File: config.mk
export PLATFORM = asap7
export DESIGN_NAME = uart_tx
export DESIGN_NICKNAME = d
export VERILOG_FILES = /design/src/rtl/uart_pkg.sv /design/src/rtl/uart_tx_baud_tick.sv /design/src/rtl/uart_tx.sv
export SDC_FILE = /design/constraint.sdc
export NUM_CORES = 1
export LEC_CHECK = 0
export ABC_AREA = 1
export BUFFER_PORTS_ARGS = -buffer_cell BUFx2_ASAP7_75t_R
export CAP_MARGIN = 20
export CORE_MARGIN = 2
export CORE_UTILIZATION = 45
export CORNER = TC
export DETAILED_ROUTE_END_ITERATION = 8
export PLACE_DENSITY = 0.65
export SLEW_MARGIN = 20
export SYNTH_ARGS = -nofsm -noshare
export SYNTH_HDL_FRONTEND = slang
export SYNTH_SLANG_ARGS = --single-unit
File: constraint.sdc
# times in ps, capacitances in fF
create_clock -name clk -period 390 [get_ports clk]
set_input_delay 78 -clock clk [delete_from_list [all_inputs] [get_ports clk]]
set_output_delay 78 -clock clk [all_outputs]
set_load 2 [all_outputs]
File: src/rtl/uart_pkg.sv
// Shared UART definitions: state encoding and line levels, common to uart_tx and the future uart_rx.
package uart_pkg;

    localparam logic [2:0] IDLE      = 3'd0;
    localparam logic [2:0] START     = 3'd1;
    localparam logic [2:0] DATA      = 3'd2;
    localparam logic [2:0] PARITY    = 3'd3;
    localparam logic [2:0] STOP      = 3'd4;
    localparam logic       LINE_IDLE = 1'b1;

    typedef enum logic [2:0] {
        S_IDLE   = IDLE,
        S_START  = START,
        S_DATA   = DATA,
        S_PARITY = PARITY,
        S_STOP   = STOP
    } uart_state_t;

endpackage

File: src/rtl/uart_tx_baud_tick.sv
// Bit-period timer: counts 0..CLKS_PER_BIT-1 and pulses tick on the last cycle of each bit.
module baud_tick #(
    parameter int CLKS_PER_BIT = 16
) (
    input  logic clk,
    input  logic rst,
    input  logic clear,
    output logic tick
);

    localparam int CW = (CLKS_PER_BIT > 1) ? $clog2(CLKS_PER_BIT) : 1;

    logic [CW-1:0] r_cnt;

    assign tick = (r_cnt == CW'(CLKS_PER_BIT - 1));

    always_ff @(posedge clk) begin
        if (!rst) begin
            r_cnt <= '0;
        end else if (clear || tick) begin
            r_cnt <= '0;
        end else begin
            r_cnt <= r_cnt + 1'b1;
        end
    end

endmodule

File: src/rtl/uart_tx.sv
// UART transmitter: start bit, LSB-first data, optional even parity, one stop bit.
// Parity stage is built only when UART_TX_PARITY_EN is defined.
//
// state  | meaning
// IDLE   | line high, ready for a byte
// START  | line low for one bit period
// DATA   | shifting payload out LSB-first
// PARITY | even parity of latched byte (UART_TX_PARITY_EN only)
// STOP   | line high for one bit period
module uart_tx
    import uart_pkg::*;
#(
    parameter int CLKS_PER_BIT = 16,
    parameter int DATA_BITS    = 8
) (
    input  logic                 clk,
    input  logic                 rst,
    input  logic [DATA_BITS-1:0] tx_data,
    input  logic                 tx_valid,
    output logic                 tx_ready,
    output logic                 tx,
    output logic                 busy
);

    localparam int BCW = $clog2(DATA_BITS + 1);

    uart_state_t          r_state, w_state_nxt;
    logic [DATA_BITS-1:0] r_shift, w_shift_nxt;
    logic [BCW-1:0]       r_bit_cnt, w_bit_cnt_nxt;
    logic                 r_tx, w_tx_nxt;
    logic                 w_tick;
    logic                 w_accept;

    assign w_accept = (r_state == S_IDLE) && tx_valid;
    assign tx_ready = (r_state == S_IDLE);
    assign busy     = ~tx_ready;
    assign tx       = r_tx;

    baud_tick #(
        .CLKS_PER_BIT(CLKS_PER_BIT)
    ) u_baud_tick (
        .clk  (clk),
        .rst  (rst),
        .clear(w_accept),
        .tick (w_tick)
    );

`ifdef UART_TX_PARITY_EN
    logic r_parity;

    // Parity is taken from the byte at accept, since the shift register is consumed by the time it is sent.
    always_ff @(posedge clk) begin
        if (!rst) begin
            r_parity <= 1'b0;
        end else if (w_accept) begin
            r_parity <= ^tx_data;
        end
    end
`endif

    always_comb begin
        w_state_nxt   = r_state;
        w_shift_nxt   = r_shift;
        w_bit_cnt_nxt = r_bit_cnt;
        w_tx_nxt      = r_tx;
        case (r_state)
            S_IDLE: begin
                w_tx_nxt = LINE_IDLE;
                if (tx_valid) begin
                    w_state_nxt   = S_START;
                    w_shift_nxt   = tx_data;
                    w_bit_cnt_nxt = '0;
                    w_tx_nxt      = 1'b0;
                end
            end
            S_START: begin
                if (w_tick) begin
                    w_state_nxt = S_DATA;
                    w_tx_nxt    = r_shift[0];
                end
            end
            S_DATA: begin
                if (w_tick) begin
                    w_shift_nxt = r_shift >> 1;
                    if (r_bit_cnt == BCW'(DATA_BITS - 1)) begin
                        w_bit_cnt_nxt = '0;
`ifdef UART_TX_PARITY_EN
                        w_state_nxt   = S_PARITY;
                        w_tx_nxt      = r_parity;
`else
                        w_state_nxt   = S_STOP;
                        w_tx_nxt      = LINE_IDLE;
`endif
                    end else begin
                        w_bit_cnt_nxt = r_bit_cnt + 1'b1;
                        w_tx_nxt      = r_shift[1];
                    end
                end
            end
`ifdef UART_TX_PARITY_EN
            S_PARITY: begin
                if (w_tick) begin
                    w_state_nxt = S_STOP;
                    w_tx_nxt    = LINE_IDLE;
                end
            end
`endif
            S_STOP: begin
                if (w_tick) begin
                    w_state_nxt = S_IDLE;
                    w_tx_nxt    = LINE_IDLE;
                end
            end
            default: begin
                w_state_nxt = S_IDLE;
                w_tx_nxt    = LINE_IDLE;
            end
        endcase
    end

    always_ff @(posedge clk) begin
        if (!rst) begin
            r_state   <= S_IDLE;
            r_shift   <= '0;
            r_bit_cnt <= '0;
            r_tx      <= LINE_IDLE;
        end else begin
            r_state   <= w_state_nxt;
            r_shift   <= w_shift_nxt;
            r_bit_cnt <= w_bit_cnt_nxt;
            r_tx      <= w_tx_nxt;
        end
    end

endmodule

==> results.ini, run 1 <==
[floorplan]
ios=14
die_w_um=10.5
dieArea_um2=111
core_area_um2=40.2
initial_core_util_pct=47.9
die_y_um=10.5
row_count=23

[cts]
root_buffer=BUFx2
h-tree-depth=1
cts_tree=done
cts_buffer_depth=2
clock-sinks=20
cts.clk_slew.worst_paths_ps=36
postCtsHoldBufs=0
cts_buffers=3
insertion_delay_ps=47
ctsResizeCount=0
cts_setup_buffers=0

[timing]
drv_slew=0
holdWs_ps=46.0
hold_violations=0
clock.fmax_ghz=3.30
post-route-period-util_pct=77.8
rsz0062_at_grt=false
max_slew.worst_pin.slew_ps=131
fin_skew_ps=3.72
setup_viol=0
min_period_ps=303
slew_headroom_pct=59.1
fin_setup_tns_ps=0

[synthesis]
yosys.area.top_type_share_pct=30.3
ys_seq_area_share_pct=30.3
ys_ff_latch=20
synth_area_um2=19.3
syn-num-nets=162
yosysWarnings=1
yosysTopAreaCell=DFFHQNx1
synth_area_per_cell_um2=0.128
ys_top_cells_by_count=35 x OAI21x1, 21 x INVx1, 20 x DFFHQNx1, 17 x AOI21x1, 14 x NAND2x1
ys_async_sr_fraction_pct=0
syn_inst=151
synth.most_common_cell=OAI21x1
synthFlopType=DFFHQNx1
yosys-top-cells-area=DFFHQNx1 30%, OAI21x1 21%, AOI21x1 10%
ys_types=25

[power_and_ir_drop]
ir_drop_v=0.00173
cellPowerDensity_nw_per_um2=5740
leakage_nw=16.2

[setup_path]
cpPeakStageDelay_ps=84
cp_max_fo=5
crit_chain=NAND2x2, NOR2x2, INVx1, BUFx2
cp.arrival_ps=225
required_ps=312
crit_type=register to output port
critPathLaunchType=register
path_buf_inv=2
crit_slowest_cell=DFFHQNx1
setup.worst_path.end_class=output port
path_delay_family=flip-flops

[grt]
grt_max_degree=16
grt.total_usage_pct=3.55
grt_pass1_vias=1209
overflow=0
grt_first_pass_wirelength_um=525

[routing]
drtIter0Drc=24
first_pass_iters=2
ant_nets=0
detail_route.wl_per_cell_um=1.43
vias=1180
drc_errors=0
drt_wl_total_um=299
via_per_inst=5.65

[finish]
antenna_cells=0
syn2layout_area_growth_pct=8.85
fin_cells=209
multiInputGateArea_um2=11.3
drive_gt1_share_pct=23.3
fill_cells=231
regArea_um2=5.83
nets=175

[job]
max-cap-violations=0

[placed_design]
dp_hpwl_um=235
gp_routability_congestion=0.492
port-buffer-count=13
placed_cells=205

[run_status]
run_status=finished clean

[min_path]
holdCritPathClass=input pin to register

area by class of cell:
type | instances | area share, %
clock buffer | 4 | 1.60
inverter | 24 | 5.56
multi-input combinational | 101 | 53.7
sequential | 20 | 27.8
tap | 46 | 6.39
timing repair buffer | 14 | 4.93
worst reg2reg max path: cells and delay by family, from the launching register on:
kind / cells / stage delay [ps]
simple gates: 4 / 136
flops: 1 / 73
compound gates: 2 / 40
through the flow:
step           cell area (µm²)  setup WS [ps]  utilization [%]  total power [mW]
2_1_floorplan             19.3            152                -            0.0879
3_3_place_gp              20.6            128             51.3            0.0912
3_5_place_dp              20.6            130             51.3            0.0915
4_1_cts                   21.0           84.5             52.1             0.121
5_1_grt                   21.0           74.8             52.1             0.125
6_report                  21.0           86.7             52.1             0.120
power breakdown:
part | internal (mW) | switching (mW)
sequential | 0.0633 | 0.00213
clock | 0.0126 | 0.0193
combinational | 0.00848 | 0.0146
kinds of logic after synthesis:
| group | synth area share (%) |
|---|---|
| compound gates | 33.4 |
| xor+xnor | 1.66 |
| buf+inv | 11.3 |
| flops | 30.3 |
| simple gates | 23.4 |
registers in the layout (all words and copies together) (netlist names):
name and flops:
r_bit_cnt 4, r_shift 8, r_state 3, tx 1
u_baud_tick.r_cnt 4
routing by layer:
layer | global-route usage (%) | routed length (µm)
M2 | 7.35 | 114
M3 | 7.13 | 148
M4 | 1.41 | 23
M5 | 1.30 | 13
M6 | 0 | 0
M7 | 0 | 0
path summary, 6_finish.rpt:
path / from / to / slack [ps] / cells after the start
min: rst / u_baud_tick.r_cnt[1] / 46 / 2
max reg2reg: u_baud_tick.r_cnt[0] / r_shift[1] / 127 / 6
min reg2reg: tx / tx / 65 / 3
max: r_state[1] / busy / 87 / 4
cell usage in the layout (no fill, tap or decap):
cell / netlist / final
DFFHQNx1: 20 / 20
AND3x1: 1 / 1
BUFx3: 0 / 1
NAND3x1: 2 / 2
AND2x2: 5 / 5
INVx6: 1 / 1
OA21x2: 2 / 2
INVx3: 1 / 1
NAND2x2: 3 / 3
XOR2x2: 2 / 2
INVx1: 21 / 21
NAND2x1: 14 / 14
AND3x2: 1 / 1
BUFx4f: 1 / 1
OR2x2: 1 / 1
OR3x1: 1 / 1
OAI21x1: 35 / 35
INVx2: 1 / 1
NOR2x2: 3 / 3
AOI211x1: 1 / 1
NOR2x1: 11 / 11
AOI21x1: 17 / 17
NOR3x1: 2 / 2
BUFx2: 1 / 16
Note: power is estimated with default switching activity, not from simulation.
==> inputs of run 2 (changes only) <==
--- a/config.mk
+++ b/config.mk
@@ -12,7 +12,7 @@
 export CORE_UTILIZATION = 45
 export CORNER = TC
 export DETAILED_ROUTE_END_ITERATION = 8
-export PLACE_DENSITY = 0.65
+export PLACE_DENSITY = 0.68
 export SLEW_MARGIN = 20
 export SYNTH_ARGS = -nofsm -noshare
 export SYNTH_HDL_FRONTEND = slang
==> constraint.sdc (replaced) <==
# times in ps, capacitances in fF
create_clock -name clk -period 270 [get_ports clk]
set_input_delay 54 -clock clk [delete_from_list [all_inputs] [get_ports clk]]
set_output_delay 54 -clock clk [all_outputs]
set_load 2 [all_outputs]
==> results.ini, run 2 (synthesis results as in run 1) <==
[grt]
grt_max_degree=16  ; unchanged
grt_pass1_vias=1246  ; +3.1%
grt_first_pass_wirelength_um=524  ; -0.19%
overflow=0  ; unchanged
grt.total_usage_pct=3.55  ; +0.0058 points

[placed_design]
port-buffer-count=13  ; unchanged
gp_routability_congestion=0.497  ; +1.1%
dp_hpwl_um=239  ; +1.5%

[timing]
slew_headroom_pct=69.7  ; +11 points
max_slew.worst_pin.slew_ps=97.1  ; -33.8 ps
clock.fmax_ghz=3.91
rsz0062_at_grt=false
fin_skew_ps=4.39  ; +0.672 ps
post-route-period-util_pct=94.7
hold_violations=0  ; unchanged
drv_slew=0  ; unchanged
setup_viol=0  ; unchanged
min_period_ps=256
fin_setup_tns_ps=0  ; unchanged

[routing]
wl_m3_um=142  ; -4.1%
m4_length_um=21  ; -8.7%
detail_route.wl_per_cell_um=1.36  ; -4.9%
vias=1205  ; +2.1%
wl_m2_um=122  ; +7.0%
first_pass_iters=2  ; unchanged
via_per_inst=5.50  ; -2.5%
ant_nets=0  ; unchanged
drt_wl_total_um=298  ; -0.33%
drtIter0Drc=7  ; -71%
drc_errors=0  ; unchanged

[finish]
fill_cells=212  ; -8.2%
drive_gt1_share_pct=29.5  ; +6.2 points
multiInputGateArea_um2=11.3  ; unchanged
regArea_um2=5.88  ; +0.75%
final_cell_mix=35 x OAI21x1, 21 x INVx1, 17 x AOI21x1, 17 x DFFHQNx1, 16 x BUFx2
top_register=r_shift
largest_reg_flops=8  ; unchanged
top_regs=r_shift (8), r_bit_cnt (4), u_baud_tick.r_cnt (4)
fin_util_pct=54.6  ; +2.4 points
final_common_cell=OAI21x1
syn2layout_area_growth_pct=13.9
antenna_cells=0  ; unchanged
nets=185  ; +5.7%

[cts]
h-tree-depth=1  ; unchanged
cts_tree=done
clock-sinks=20  ; unchanged
insertion_delay_ps=47  ; about the same
cts_buffer_depth=2  ; unchanged
root_buffer=BUFx2
cts_buffers=3  ; unchanged
cts.clk_slew.worst_paths_ps=36  ; about the same

[setup_path]
required_ps=216  ; -96 ps
critPathLaunchType=register
cp_max_fo=4  ; -1
setup.worst_path.end_class=output port
crit_type=register to output port
cp.arrival_ps=202  ; -24 ps

[floorplan]
core_area_um2=40.2  ; unchanged
initial_core_util_pct=47.9  ; unchanged
dieArea_um2=111  ; unchanged
die_w_um=10.5  ; unchanged
die_y_um=10.5  ; unchanged
ios=14  ; unchanged
row_count=23  ; unchanged

[power_and_ir_drop]
clockPowerShare_pct=26.0  ; -0.5 points
cellPowerDensity_nw_per_um2=8000  ; +39%
switching_power_mw=0.0521  ; +45%
p_sw_share_pct=29.6  ; -0.29 points
comb_power_share_pct=20.4  ; +1.2 points
ir_drop_v=0.00266  ; +54%
leakage_nw=18.3  ; +13%
pwr-share-seq_pct=53.7  ; -0.6 points
p_int_mw=0.124  ; +46%

[job]
max-cap-violations=0  ; unchanged

[min_path]
holdCritPathClass=input pin to register

[run_status]
run_status=finished clean

[run 2: what timing repair did]
item | CTS | global route
hold buffers | 0 | 0
pin swaps | 0 | 1
setup endpoints to repair | 2 | 2
setup buffers | 1 | 5
resized for setup | 2 | 1
[run 2: per-layer routing]
layer	part of all wire [%]	track usage [%]	vias to the layer above
M4	7.0	1.67	10
M3	48	7.13	31
M6	0	0	0
M5	4.0	1.34	0
M2	41	7.12	635
M1	-	-	529
M7	0	0	-
[run 2: power groups by stage]
stage	Sequential, mW	Combinational, mW	Clock [mW]
detailed placement	0.0984	0.0342	0
global route	0.0945	0.0378	0.0494
finish	0.0943	0.0358	0.0456
CTS	0.0945	0.0343	0.0471
floorplan	0.0981	0.0288	0
global placement	0.0983	0.0340	0
[run 2: cell type report]
| type | instances | area share, % |
|---|---|---|
| multi-input cells | 101 | 51.3 |
| flip-flops and latches | 20 | 26.8 |
| repair buffers | 24 | 8.96 |
| well taps | 46 | 6.11 |
| inverters | 24 | 5.31 |
| clock buffers | 4 | 1.53 |
[run 2: path summary, 6_finish.rpt]
kind	startpoint	end	slack, ps	cells after the start
setup / recovery	r_state[2]	busy	14	4
hold / removal	rst	u_baud_tick.r_cnt[1]	23	2
setup reg to reg	r_state[2]	r_state[1]	16	7
hold reg to reg	r_shift[7]	r_shift[6]	64	3
[run 2: worst max-delay path, stage by stage, from the launching register on]
cell	delay, ps
DFFHQNx2	77
NAND2x2	26
NOR2x2	18
INVx1	11
BUFx2	21
[run 2: through the flow]
| stage | setup WS [ps] | cells | total power [mW] | hold WS (ps) | area [µm²] |
|---|---|---|---|---|---|
| after floorplan | 32.1 | 151 | 0.127 | 56.6 | 19.3 |
| after global placement | 24.1 | 209 | 0.132 | 65.7 | 21.0 |
| after detailed placement | 21.6 | 209 | 0.133 | 66.3 | 21.0 |
| after CTS | 0.906 | 214 | 0.176 | 21.2 | 21.4 |
| after global routing | 3.97 | 219 | 0.182 | 20.2 | 22.0 |
| final | 14.3 | 219 | 0.176 | 22.9 | 22.0 |
==> inputs of run 3 (changes only) <==
==> constraint.sdc (replaced) <==
# times in ps, capacitances in fF
create_clock -name clk -period 210 [get_ports clk]
set_input_delay 42 -clock clk [delete_from_list [all_inputs] [get_ports clk]]
set_output_delay 42 -clock clk [all_outputs]
set_load 2 [all_outputs]
==> results.ini, run 3 (synthesis results as in run 1) <==
[setup_path]
worstReg2RegStart=r_state[2]
crit_top_cell=BUFx6f
crit_type=register to output port
r2r-end=r_shift[2]
reg2regPathDepth=8  ; +1
crit_slowest_cell=DFFHQNx1
r2r_setup_slack_ps=-24  ; -40 ps
required_ps=168  ; -48 ps
cp.arrival_ps=199  ; -3 ps
crit_chain=BUFx3, INVx4, NOR2x2, BUFx6f, INVx3, BUFx6f
cp_max_fo=3  ; -1
path_delay_family=buffers and inverters
path_buf_inv=5  ; +3
cpPeakStageDelay_ps=61  ; -16 ps
critPathLaunchType=register
setup.worst_path.end_class=output port

[timing]
drv_slew=0  ; unchanged
rsz0062_at_grt=true
hold_violations=0  ; unchanged
fin_ws_ps=-31.1  ; -45.5 ps
fin_setup_tns_ps=-357  ; -357 ps
clock.fmax_ghz=4.15
slew_headroom_pct=82.0  ; +12 points
setup_viol=19  ; +19
fin_skew_ps=3.87  ; -0.514 ps
min_period_ps=241
post-route-period-util_pct=115
holdWs_ps=9.26  ; -13.6 ps
max_slew.worst_pin.slew_ps=57.5  ; -39.6 ps

[routing]
detail_route.wl_per_cell_um=1.39  ; +2.4%
via_per_inst=5.39  ; -2.0%
vias=1359  ; +13%
drc_errors=0  ; unchanged
first_pass_iters=2  ; unchanged
ant_nets=0  ; unchanged
drtIter0Drc=10  ; +3
drt_wl_total_um=351  ; +18%

[min_path]
hold_end=r_bit_cnt[0]
holdCritPathClass=input pin to register
hold_depth=3  ; +1
hp-start=rst

[power_and_ir_drop]
ir_drop_v=0.00299  ; +12%
comb_power_share_pct=25.4  ; +5.0 points
p_int_mw=0.169  ; +37%
p_sw_share_pct=30.3  ; +0.64 points
totalPowerFinal_mw=0.243  ; +38%
cellPowerDensity_nw_per_um2=9360  ; +17%
switching_power_mw=0.0735  ; +41%
clockPowerShare_pct=25.1  ; -0.9 points
pwr-share-seq_pct=49.5  ; -4.2 points
leakage_nw=26.1  ; +43%

[finish]
drive_gt1_share_pct=43.7  ; +14 points
fin_util_pct=64.5  ; +9.9 points
syn2layout_area_growth_pct=34.6
final_cell_mix=35 x OAI21x1, 35 x BUFx3, 20 x INVx1, 18 x DFFHQNx1, 17 x AOI21x1
nets=218  ; +18%
top_register=r_shift
top_regs=r_shift (8), r_bit_cnt (4), u_baud_tick.r_cnt (4)
antenna_cells=0  ; unchanged
largest_reg_flops=8  ; unchanged

[job]
max-cap-violations=0  ; unchanged

[placed_design]
port-buffer-count=13  ; unchanged
place_ws_ps=-9.97  ; -31.6 ps
dp_hpwl_um=266  ; +11%
gp_routability_congestion=0.501  ; +0.78%

[cts]
cts_buffers=3  ; unchanged
cts.clk_slew.worst_paths_ps=38  ; +2 ps
h-tree-depth=1  ; unchanged
cts_tree=done
clock-sinks=20  ; unchanged
insertion_delay_ps=48  ; about the same
postCtsHoldBufs=0  ; unchanged
root_buffer=BUFx2
cts_buffer_depth=2  ; unchanged

[grt]
grt_max_degree=15  ; -1
grt_first_pass_wirelength_um=587  ; +12%
grt.total_usage_pct=3.97  ; +0.42 points
grt_pass1_vias=1367  ; +9.7%
overflow=0  ; unchanged

[floorplan]
die_w_um=10.5  ; unchanged
row_count=23  ; unchanged
dieArea_um2=111  ; unchanged
initial_core_util_pct=47.9  ; unchanged
ios=14  ; unchanged
die_y_um=10.5  ; unchanged
core_area_um2=40.2  ; unchanged

[run_status]
violations=setup timing
run_status=complete, but fails checks

## run 3: changes by cell type in the layout (fill, tap and decap cells not counted), moves of 2 or more
cell     delta
BUFx3      +25
NAND2x1     -5
NAND2x2     +5
BUFx6f      +8
INVx4       +2
## run 3: worst max path at each step
| stage | start | endpoint | cells after the start |
|---|---|---|---|
| floorplan | r_state[2] | r_shift[5] | 8 |
| global placement | r_state[0] | r_shift[0] | 6 |
| detailed placement | r_state[0] | r_shift[6] | 6 |
| CTS | r_state[1] | busy | 5 |
| global route | r_state[0] | busy | 6 |
| finish | r_state[0] | busy | 6 |
## run 3: through the flow
| step | area [µm²] | instances |
|---|---|---|
| final | 25.9 | 252 |
| after global routing | 25.9 | 252 |
| after CTS | 25.3 | 248 |
| after detailed placement | 23.8 | 237 |
| after global placement | 23.8 | 237 |
| after floorplan | 19.4 | 151 |
## run 3: worst reg2reg max path: cells and delay by family (launching register included)
kind / cells / stage delay, ps
buffers and inverters: 2 / 54
flip-flops: 1 / 72
AO/OA/AOI/OAI: 3 / 39
AND/OR/NAND/NOR: 3 / 58
## run 3: power groups by stage
stage                     logic [mW]  clock network, mW  registers (mW)
after global routing          0.0645             0.0653           0.120
after floorplan               0.0370                  0           0.126
after CTS                     0.0593             0.0615           0.120
after global placement        0.0524                  0           0.125
after detailed placement      0.0530                  0           0.126
final                         0.0615             0.0609           0.120
## run 3: what timing repair did
| item | 4_1_cts | 5_1_grt |
|---|---|---|
| pin swaps | 3 | 6 |
| resized for setup | 12 | 6 |
| setup buffers | 6 | 4 |
| gates cloned | 1 | 1 |
| endpoints found under the hold margin | 0 | 0 |
| setup endpoints to repair | 20 | 21 |
## run 3: layout make-up
| cell class | count | area, µm² |
|---|---|---|
| Sequential cell | 20 | 5.86 |
| Timing Repair inverter | 1 | 0.0875 |
| Multi-Input combinational cell | 101 | 11.8 |
| Fill cell | 222 | 14.3 |
| Timing Repair Buffer | 56 | 5.25 |
| Clock buffer | 4 | 0.335 |
| Tap cell | 46 | 1.34 |
| Inverter | 24 | 1.22 |
## run 3: layer usage
metal	vias up	global-route usage [%]	routed length, µm
M1	594	-	-
M2	726	7.93	134
M3	30	8.34	185
M4	9	1.41	18
M5	0	1.49	13
M6	0	0	0
M7	-	0	0
